`config.mk`:
```
export PLATFORM = ihp-sg13g2
export DESIGN_NAME = map_recover_ctrl
export DESIGN_NICKNAME = d
export VERILOG_FILES = /design/src/rtl/map_recover_ctrl.sv
export SDC_FILE = /design/constraint.sdc
export NUM_CORES = 1
export LEC_CHECK = 0
export ABC_AREA = 1
export BUFFER_PORTS_ARGS = -buffer_cell sg13g2_buf_1
export CAP_MARGIN = 40
export CORE_AREA = 20 20 83 86
export CTS_CLUSTER_SIZE = 8
export DETAILED_ROUTE_END_ITERATION = 7
export DIE_AREA = 0 0 103 106
export PLACE_DENSITY = 0.47
export SLEW_MARGIN = 5
export SYNTH_ARGS = -nofsm -noshare
export SYNTH_HDL_FRONTEND = slang
export SYNTH_SLANG_ARGS = --single-unit
export TNS_END_PERCENT = 20
```
`constraint.sdc`:
```
create_clock -name clock -period 0.8 [get_ports clock]
set_input_delay 0.16 -clock clock [delete_from_list [all_inputs] [get_ports clock]]
set_output_delay 0.16 -clock clock [all_outputs]
set_load 0.01 [all_outputs]
```
`src/rtl/map_recover_ctrl.sv`:
```
// Map-table recovery sequencer: after a flush, copies the 32 committed arch-map tags into the
// speculative map table, one entry per cycle. Optional feature macro: MAP_RECOVER_SKIP_R0_EN.
package map_recover_pkg;
   typedef struct packed {
      logic [5:0] phys_reg;
      logic       ready;
      logic       spec;
   } tag_t;
endpackage

module map_recover_ctrl
   import map_recover_pkg::*;
(
   input  logic       clock,
   input  logic       reset,
   input  logic       flush_req,
   output logic [4:0] arch_read_idx,
   input  tag_t       arch_read_out,
   output logic       mt_wr_en,
   output logic [4:0] mt_wr_idx,
   output tag_t       mt_wr_tag,
   output logic       dispatch_stall,
   output logic       retire_block,
   output logic       recover_done,
   output logic       busy
);
   typedef enum logic [1:0] {IDLE, DRAIN, COPY, DONE} state_t;

`ifdef MAP_RECOVER_SKIP_R0_EN
   localparam logic [4:0] FIRST_IDX = 5'd1;
`else
   localparam logic [4:0] FIRST_IDX = 5'd0;
`endif
   localparam logic [4:0] LAST_IDX = 5'd31;

   state_t     state_q;
   logic [4:0] cnt_q;
   logic       in_copy;

   // A flush arriving in COPY or DONE restarts the walk; one in DRAIN is already covered.
   always_ff @(posedge clock) begin
      if (reset) begin
         state_q <= IDLE;
         cnt_q   <= '0;
      end else begin
         case (state_q)
            IDLE: begin
               if (flush_req) begin
                  state_q <= DRAIN;
                  cnt_q   <= '0;
               end
            end
            DRAIN: begin
               state_q <= COPY;
               cnt_q   <= FIRST_IDX;
            end
            COPY: begin
               if (flush_req) begin
                  state_q <= DRAIN;
                  cnt_q   <= '0;
               end else begin
                  if (cnt_q == LAST_IDX) begin
                     state_q <= DONE;
                  end
                  cnt_q <= cnt_q + 5'd1;
               end
            end
            DONE: begin
               if (flush_req) begin
                  state_q <= DRAIN;
                  cnt_q   <= '0;
               end else begin
                  state_q <= IDLE;
               end
            end
            default: begin
               state_q <= IDLE;
               cnt_q   <= '0;
            end
         endcase
      end
   end

   assign in_copy = (state_q == COPY);

   // The write data is a pure pass-through of the arch map read port.
   assign arch_read_idx  = in_copy ? cnt_q : 5'd0;
   assign mt_wr_en       = in_copy;
   assign mt_wr_idx      = in_copy ? cnt_q : 5'd0;
   assign mt_wr_tag      = in_copy ? arch_read_out : tag_t'(8'd0);

   assign busy           = (state_q != IDLE);
   assign dispatch_stall = busy;
   assign retire_block   = busy;
   assign recover_done   = (state_q == DONE) && !flush_req;
endmodule

```
==> impl_metrics.py, run 1 <==
metrics = {
    "floorplan": {
        "initial_utilization_pct": 23.7,
        "fp.coreArea_sq_mm": 0.00377,
        "die_h_um": 106,
        "die_x_um": 103,
        "die_area_sq_mm": 0.0109,
        "pin_count": 34,
        "tap_cells": 0,
        "rows": 16,
    },
    "timing": {
        "holdWs_ns": 0.174,
        "relSlewSlack_pct": 95.2,
        "fmaxAchievable_mhz": 1070,
        "period_needed_ns": 0.934,
        "finalCritPeriodShare_pct": 117,
        "fin_ws_ns": -0.134,
        "rsz0062_at_grt": "true",
        "finalHoldViolCount": 0,
        "tightest_slew_ns": 0.120,
        "final_max_slew_viol_count": 0,
        "fin_worst_skew_ns": 0.00695,
        "drv_fanout": 0,
        "finalSetupViolations": 25,
    },
    "pwr": {
        "power.total_uw": 794,
        "ir_worst_vdd_v": 0.00481,
        "leakagePower_uw": 0.155,
        "p_per_area_mw_per_mm2": 604,
    },
    "drt": {
        "via_count": 548,
        "detail_route.drc_violations": 0,
        "wl_per_cell_um": 21.6,
        "drtIter0Drc": 15,
        "wl_metal4_um": 0,
        "drt-metal2-wl_mm": 1.20,
        "vias_per_cell": 4.72,
        "dr_wl_metal3_mm": 1.31,
        "ant_nets": 0,
        "wl_mm": 2.51,
        "first_pass_iters": 2,
    },
    "global_route": {
        "grtUsageTotal_pct": 3.14,
        "grt_pass1_vias": 577,
        "grt_start_max_net_pins": 9,
        "antenna_found_initial": 0,
        "gr-total-overflow": 0,
        "grt_pass1_wl_mm": 3.69,
    },
    "synthesis": {
        "syn_avg_cell_area_sq_um": 12.4,
        "yosys_most_used_dff": "dfrbpq_1",
        "synthTopCellsByCount": "nor2b_1 (10), nand2_1 (9), a21oi_1 (7), buf_1 (7), dfrbpq_1 (7)",
        "synth_top_area_cell": "dfrbpq_1",
        "netlist_area_sq_um": 893,
        "ys_ff_latch": 7,
        "yosysMostFrequentCell": "nor2b_1",
        "ys_types": 20,
        "ys_top_cells_by_area": "dfrbpq_1 (38%), nor2b_1 (10%), nand2_1 (7.3%), a21oi_1 (7.1%), buf_1 (5.7%)",
        "yosys_warnings": 1,
        "synth-seq-area-share_pct": 38.4,
        "synthCells": 72,
        "yosysTopAreaCellShare_pct": 38.4,
    },
    "clocking": {
        "cts_buffers": 3,
        "clockBufferDepth": 2,
        "cts_tree": "built",
        "path_clk_slew_ns": 0.05,
        "clock_sinks": 7,
        "root_buffer": "buf_2",
        "clock_latency_ns": 0.15,
        "htreeDepth": 1,
    },
    "cells_and_area": {
        "fillers": 277,
        "layout-drive-gt1-share_pct": 38.8,
        "post-route-util_pct": 34.9,
        "antenna_cells": 0,
        "nets": 128,
        "area_growth_pct": 47.4,
        "layout.cells.non_filler": 116,
    },
    "worst_setup_path": {
        "required_ns": 0.64,
        "cp-start-kind": "flip-flop",
        "crit_start": "state_q[0]",
        "worstPathArrival_ns": 0.77,
        "worstSetupPathType": "flip-flop to output port",
        "cp_max_fo": 8,
        "rr_startpoint": "state_q[0]",
        "end_kind": "output port",
    },
    "outcome": {
        "run_status": "finished with violations",
        "violations": "negative setup slack",
    },
    "placed_design": {
        "place_inst": 107,
        "hpwl_mm": 2.01,
        "post-place-ws_ns": 0.00900,
        "numPortBuffers": 33,
        "gp_congestion": 0.588,
    },
    "hold_path": {
        "hp-class": "input port to flip-flop",
        "hold_start": "reset",
    },
    "flow_run": {
        "maxCapViolCount": 0,
    },
}
[kinds of logic (layout without fill, tap and decap cells)]
family / Yosys count / count (layout) / synth area share, %
other: 1 / 7 / 0.813
AO/OA/AOI/OAI: 11 / 11 / 11.4
flip-flops: 7 / 7 / 38.4
buffers and inverters: 16 / 54 / 12.6
AND/OR/NAND/NOR: 37 / 37 / 36.8
[report_power, final]
part	total [uW]	switching [uW]	internal, uW
logic	138	70.9	67.2
clock network	166	87.6	78.0
registers	490	5.68	485
[area by class of cell]
cell class                 count  area, sq um  share of cell area, %
timing repair buffer          42          354                   26.9
tie                            7         50.8                   3.86
clock inverter                 1         5.44                  0.414
clock buffer                   3         27.2                   2.07
sequential                     7          347                   26.3
inverter                       8         59.9                   4.55
multi-input combinational     48          472                   35.9
[metal layers]
layer	global-route usage (%)	part of all wire, %	up-vias
Metal1	-	-	304
Metal2	6.76	48	244
Metal3	5.89	52	0
Metal4	0	0	0
Metal5	0	0	-
[placed cells by master (no fill, tap or decap)]
| master | instances |
|---|---|
| nand2_1 | 8 |
| dfrbpq_2 | 2 |
| nor3_2 | 1 |
| a21oi_1 | 6 |
| inv_1 | 6 |
| nor2b_2 | 10 |
| a22oi_1 | 1 |
| nor3_1 | 1 |
| nand2_2 | 5 |
| a21oi_2 | 1 |
| buf_8 | 1 |
| nor2_2 | 1 |
| buf_1 | 23 |
| nor2b_1 | 1 |
| tiehi | 7 |
| inv_4 | 3 |
| dfrbpq_1 | 5 |
| o21ai_1 | 3 |
| nand2b_1 | 1 |
| buf_2 | 21 |
| nand3_1 | 3 |
| nor2_1 | 6 |
[registers in the layout, indices dropped and copies added (netlist names)]
register	cells
cnt_q	5
state_q	2
[critical path: stages (launching register included)]
cell and delay, ns:
dfrbpq_2 0.21, inv_4 0.03, nand2_2 0.11, buf_8 0.13, nor2b_1 0.05, buf_2 0.09
[path summary, 6_finish.rpt]
check                 end  slack, ns  cells past startpoint
min              cnt_q[2]       0.17                      2
min reg2reg      cnt_q[2]       0.32                      2
max          mt_wr_tag[6]      -0.13                      5
max reg2reg      cnt_q[2]      -0.06                      7
[per-stage QoR]
| stage | area (sq um) | setup TNS, ns |
|---|---|---|
| floorplan | 936 | -0.0269 |
| global placement | 1150 | 0 |
| detailed placement | 1150 | 0 |
| CTS | 1240 | -2.14 |
| global route | 1320 | -3.58 |
| finish | 1320 | -1.98 |
[repair_timing]
item	in CTS	in global routing
endpoints found under the setup margin	19	28
hold buffers	0	0
hold endpoints to repair	0	0
resized for setup	16	18
pin swaps	1	2
setup buffers	2	3
(Power assumes the default switching activity.)
==> inputs of run 2 (changes only) <==
Settings changed: CTS_BUF_LIST set to sg13g2_buf_4 sg13g2_buf_8 sg13g2_buf_16.
==> run 2 against run 1 <==
First-iteration DRC count up 60%; global-route usage up 0.20 points; power up 9.7%; combinational power about the same; critical path depth unchanged; setup slack worse by 0.0076 ns; the run still ends with negative setup slack unresolved; final cell count up 0.86%; clock skew down 0.0022 ns; utilization up 0.63 points; non-clock buffer count up 1; sequential power about the same; sequential cell count unchanged.
==> impl_metrics.py, run 2 (same netlist as run 1, synthesis figures left out) <==
metrics = {
    "global_route": {
        "grtUsageTotal_pct": 3.34,
        "gr-total-overflow": 0,
        "grt_pass1_vias": 578,
        "antenna_found_initial": 0,
        "grt_pass1_wl_mm": 3.77,
        "grt_start_max_net_pins": 9,
    },
    "cells_and_area": {
        "fillers": 274,
        "final_cell_mix": "buf_1 (24), buf_2 (18), nor2b_2 (10), nand2_1 (8), tiehi (7)",
        "layout-drive-gt1-share_pct": 38.5,
        "layout.cells.non_filler": 117,
        "nets": 129,
        "antenna_cells": 0,
        "largest_registers": "cnt_q x5, state_q x2",
        "largest_reg_flops": 5,
        "layout_commonest_cell": "buf_1",
        "regMostFlops": "cnt_q",
        "area_growth_pct": 50.0,
    },
    "timing": {
        "finalSetupViolations": 25,
        "finalCritPeriodShare_pct": 118,
        "rsz0062_at_grt": "true",
        "relSlewSlack_pct": 95.2,
        "holdWs_ns": 0.164,
        "drv_fanout": 0,
        "final_max_slew_viol_count": 0,
        "finalHoldViolCount": 0,
        "period_needed_ns": 0.941,
        "fin_worst_skew_ns": 0.00476,
        "tightest_slew_ns": 0.120,
        "fmaxAchievable_mhz": 1060,
        "fin_ws_ns": -0.141,
    },
    "drt": {
        "first_pass_iters": 2,
        "via_count": 555,
        "wl_mm": 2.54,
        "detail_route.drc_violations": 0,
        "ant_nets": 0,
        "wl_per_cell_um": 21.7,
        "vias_per_cell": 4.74,
        "drtIter0Drc": 24,
    },
    "floorplan": {
        "die_x_um": 103,
        "die_h_um": 106,
        "die_area_sq_mm": 0.0109,
        "fp.coreArea_sq_mm": 0.00377,
        "pin_count": 34,
        "rows": 16,
        "tap_cells": 0,
        "initial_utilization_pct": 23.7,
    },
    "outcome": {
        "run_status": "finished with violations",
        "violations": "negative setup slack",
    },
    "clocking": {
        "htreeDepth": 1,
        "clockBufferDepth": 2,
        "clock_latency_ns": 0.17,
        "path_clk_slew_ns": 0.04,
        "clock_sinks": 7,
        "cts_tree": "built",
        "root_buffer": "buf_4",
        "cts_buffers": 3,
    },
    "worst_setup_path": {
        "cp_max_fo": 8,
        "end_kind": "output port",
        "max_stage_delay_ns": 0.20,
        "cp-start-kind": "flip-flop",
        "slowest_stage": "dfrbpq_2",
        "required_ns": 0.64,
        "worstSetupPathType": "flip-flop to output port",
        "crit_family": "buffers and inverters",
        "cp_cell_sequence": "inv_4, nand2_2, buf_8, nor2b_1, buf_2",
        "crit_buf_inv": 3,
        "worstPathArrival_ns": 0.78,
    },
    "placed_design": {
        "numPortBuffers": 33,
        "hpwl_mm": 2.01,
        "place_inst": 107,
        "gp_congestion": 0.588,
    },
    "pwr": {
        "leakagePower_uw": 0.154,
        "p_per_area_mw_per_mm2": 651,
        "ir_worst_vdd_v": 0.00483,
        "power.total_uw": 871,
    },
    "flow_run": {
        "maxCapViolCount": 0,
    },
    "hold_path": {
        "hp-class": "input port to flip-flop",
    },
}
[run 2: cell type report]
type / instances / area [sq um] / area share [%]
clock buffer: 3 / 43.5 / 3.25
clock inverter: 1 / 5.44 / 0.407
inverter: 8 / 59.9 / 4.47
multi-input combinational: 48 / 472 / 35.2
sequential: 7 / 347 / 25.9
tie: 7 / 50.8 / 3.79
timing repair buffer: 43 / 361 / 27.0
[run 2: power by group]
group | switching (uW) | internal [uW]
clock | 97.7 | 141
sequential | 5.51 | 487
combinational | 71.3 | 68.9
[run 2: metrics by stage]
step                      worst slack (ns)  utilization, %  setup TNS, ns  area, sq um
after CTS                           -0.132            33.3          -2.34         1260
final                               -0.141            35.5          -2.40         1340
after floorplan                    -0.0135               -        -0.0269          936
after global placement              0.0234            30.5              0         1150
after global routing                -0.194            35.5          -4.07         1340
after detailed placement           0.00900            30.5              0         1150
[run 2: timing repair]
action	in CTS	in global routing
cloned	0	0
setup endpoints to repair	19	28
pin swaps	1	2
hold buffers	0	0
gates resized for setup	17	17
setup buffers	2	4
[run 2: per-layer routing]
layer	up-vias	global-route usage (%)	routed length, um
Metal3	3	5.99	1320
Metal1	306	-	-
Metal4	0	0	33
Metal5	-	0	0
Metal2	246	7.59	1190
[run 2: path summary, 6_finish.rpt]
check	start	endpoint	slack [ns]	depth (start not counted)
worst max register to register	state_q[0]	cnt_q[2]	-0.11	8
worst min-delay path	reset	cnt_q[2]	0.16	2
worst max-delay path	state_q[0]	mt_wr_tag[6]	-0.14	5
worst min register to register	cnt_q[2]	cnt_q[2]	0.31	2
==> inputs of run 3 (changes only) <==
Settings changed: ABC_AREA 1 to 0, CORE_AREA 20 20 83 86 to 30 30 93 96, DIE_AREA 0 0 103 106 to 0 0 123 126, PLACE_DENSITY 0.47 to 0.49.
==> run 3 against run 2 <==
The run still ends with negative setup slack unresolved; final area is 8.9% higher; final cell count is 6.8% higher; die area is 42% higher; highest routed layer unchanged; combinational power is 29% lower; sequential share of layout area is 2.1 points lower.
==> impl_metrics.py, run 3 <==
metrics = {
    "placed_design": {
        "numPortBuffers": 33,
        "hpwl_mm": 2.61,
        "place_area_sq_mm": 0.00130,
        "gp_congestion": 0.585,
    },
    "synthesis": {
        "ys_ff_latch": 7,
        "syn_avg_cell_area_sq_um": 13.0,
        "netlist_area_sq_um": 973,
        "synthCells": 75,
        "yosys_most_used_dff": "dfrbpq_1",
        "synthTopCellsByCount": "and2_1 (12), a21oi_1 (7), buf_1 (7), dfrbpq_1 (7), nor3_1 (5)",
        "yosys_warnings": 1,
        "ys_top_cells_by_area": "dfrbpq_1 (35%), and2_1 (11%), a21oi_1 (6.5%), buf_1 (5.2%), nor3_1 (4.7%)",
        "yosysTopAreaCellShare_pct": 35.3,
        "yosysMostFrequentCell": "and2_1",
        "synth_top_area_cell": "dfrbpq_1",
        "synth-seq-area-share_pct": 35.3,
        "ys_types": 25,
    },
    "cells_and_area": {
        "area_growth_pct": 50.0,
        "largest_reg_flops": 5,
        "nets": 137,
        "largest_registers": "cnt_q x5, state_q x2",
        "layout-drive-gt1-share_pct": 35.2,
        "layout_commonest_cell": "buf_2",
        "final_cell_mix": "buf_2 (27), buf_1 (20), and2_1 (12), a21oi_1 (7), tiehi (7)",
        "regMostFlops": "cnt_q",
        "fillers": 287,
        "post-route-util_pct": 36.4,
        "antenna_cells": 0,
        "fin_area_sq_mm": 0.00146,
    },
    "drt": {
        "via_count": 657,
        "ant_nets": 0,
        "first_pass_iters": 3,
        "drtIter0Drc": 21,
        "vias_per_cell": 5.26,
        "detail_route.drc_violations": 0,
        "wl_per_cell_um": 25.3,
        "wl_mm": 3.16,
    },
    "floorplan": {
        "initial_utilization_pct": 24.3,
        "rows": 17,
        "pin_count": 34,
        "die_area_sq_mm": 0.0155,
        "tap_cells": 0,
        "die_x_um": 123,
        "fp.coreArea_sq_mm": 0.00401,
        "die_h_um": 126,
    },
    "worst_setup_path": {
        "cp_max_fo": 3,
        "required_ns": 0.64,
        "max_stage_delay_ns": 0.20,
        "cp-start-kind": "flip-flop",
        "cp_cell_sequence": "inv_4, nor2_2, buf_2, and2_1, buf_2",
        "crit_buf_inv": 3,
        "worstSetupPathType": "flip-flop to output port",
        "worstPathArrival_ns": 0.77,
        "end_kind": "output port",
        "crit_path_frequent_cell": "buf_2",
        "crit_family": "buffers and inverters",
        "slowest_stage": "dfrbpq_2",
    },
    "global_route": {
        "grt_pass1_wl_mm": 4.59,
        "grtUsageTotal_pct": 2.74,
        "grt_start_max_net_pins": 9,
        "grt_pass1_vias": 671,
        "gr-total-overflow": 0,
        "antenna_found_initial": 0,
    },
    "clocking": {
        "clock_sinks": 7,
        "root_buffer": "buf_4",
        "cts_buffers": 3,
        "htreeDepth": 1,
        "clock_latency_ns": 0.16,
        "clockBufferDepth": 2,
        "cts_tree": "built",
        "path_clk_slew_ns": 0.04,
    },
    "timing": {
        "fin_ws_ns": -0.128,
        "fmaxAchievable_mhz": 1080,
        "final_max_slew_viol_count": 0,
        "drv_fanout": 0,
        "finalHoldViolCount": 0,
        "fin_worst_skew_ns": 0.00108,
        "tns_ns": -2.17,
        "tightest_slew_ns": 0.169,
        "rsz0062_at_grt": "true",
        "period_needed_ns": 0.928,
        "finalSetupViolations": 26,
        "finalCritPeriodShare_pct": 116,
        "relSlewSlack_pct": 93.3,
        "holdWs_ns": 0.155,
    },
    "pwr": {
        "ir_worst_vdd_v": 0.00470,
        "p_per_area_mw_per_mm2": 558,
        "leakagePower_uw": 0.163,
    },
    "hold_path": {
        "hp-class": "input port to flip-flop",
    },
    "flow_run": {
        "maxCapViolCount": 0,
    },
    "outcome": {
        "run_status": "finished with violations",
        "violations": "negative setup slack",
    },
}
run 3: cell types whose count changed after synthesis, sizes merged, moves of 2 or more:
cell,delta
nand2b,+2
nand2,-10
nand4,+4
nor2b,-9
and2,+12
nor3,+4
inv,-4
nor2,-2
buf,+2
run 3: repair_timing:
item | 4_1_cts | 5_1_grt
resized for setup | 28 | 4
hold buffers | 0 | 0
endpoints found under the hold margin | 0 | 0
endpoints found under the setup margin | 24 | 29
pin swaps | 11 | 1
setup buffers | 2 | 1
run 3: routing by layer:
metal,wire (um),track usage (%),vias up,part of all wire (%)
Metal5,0,0,-,0
Metal4,18,0,0,0.57
Metal3,1580,4.66,7,50
Metal2,1560,6.54,305,49
Metal1,-,-,345,-
run 3: path summary, 6_finish.rpt:
path,startpoint,endpoint,slack (ns),cells past startpoint
max,state_q[1],mt_wr_idx[4],-0.13,5
min,reset,state_q[1],0.16,2
max reg2reg,state_q[1],cnt_q[2],-0.05,5
min reg2reg,cnt_q[4],cnt_q[4],0.36,2
run 3: final cells by class:
| class | instances | area (sq um) | area share [%] |
|---|---|---|---|
| multi-input cells | 53 | 528 | 36.2 |
| repair buffers | 50 | 452 | 31.0 |
| flip-flops and latches | 7 | 347 | 23.8 |
| tie cells | 7 | 50.8 | 3.48 |
| clock buffers | 3 | 43.5 | 2.99 |
| inverters | 4 | 32.7 | 2.24 |
| clock inverters | 1 | 5.44 | 0.373 |
run 3: report_power, final:
group	internal (uW)	switching, uW
Combinational	45.4	54.8
Clock	141	88.6
Sequential	481	2.66
run 3: kinds of logic after synthesis:
logic type	synth area share, %
XOR/XNOR	1.49
flip-flops	35.3
AND/OR/NAND/NOR	38.1
other	0.746
buffers and inverters	12.7
AO/OA/AOI/OAI	11.8
run 3: through the flow:
step	worst slack [ns]	std cells	power [uW]
detailed placement	-0.00561	118	575
finish	-0.128	125	813
global route	-0.180	125	839
CTS	-0.150	124	817
floorplan	-0.00127	81	540
global placement	-0.00831	118	574
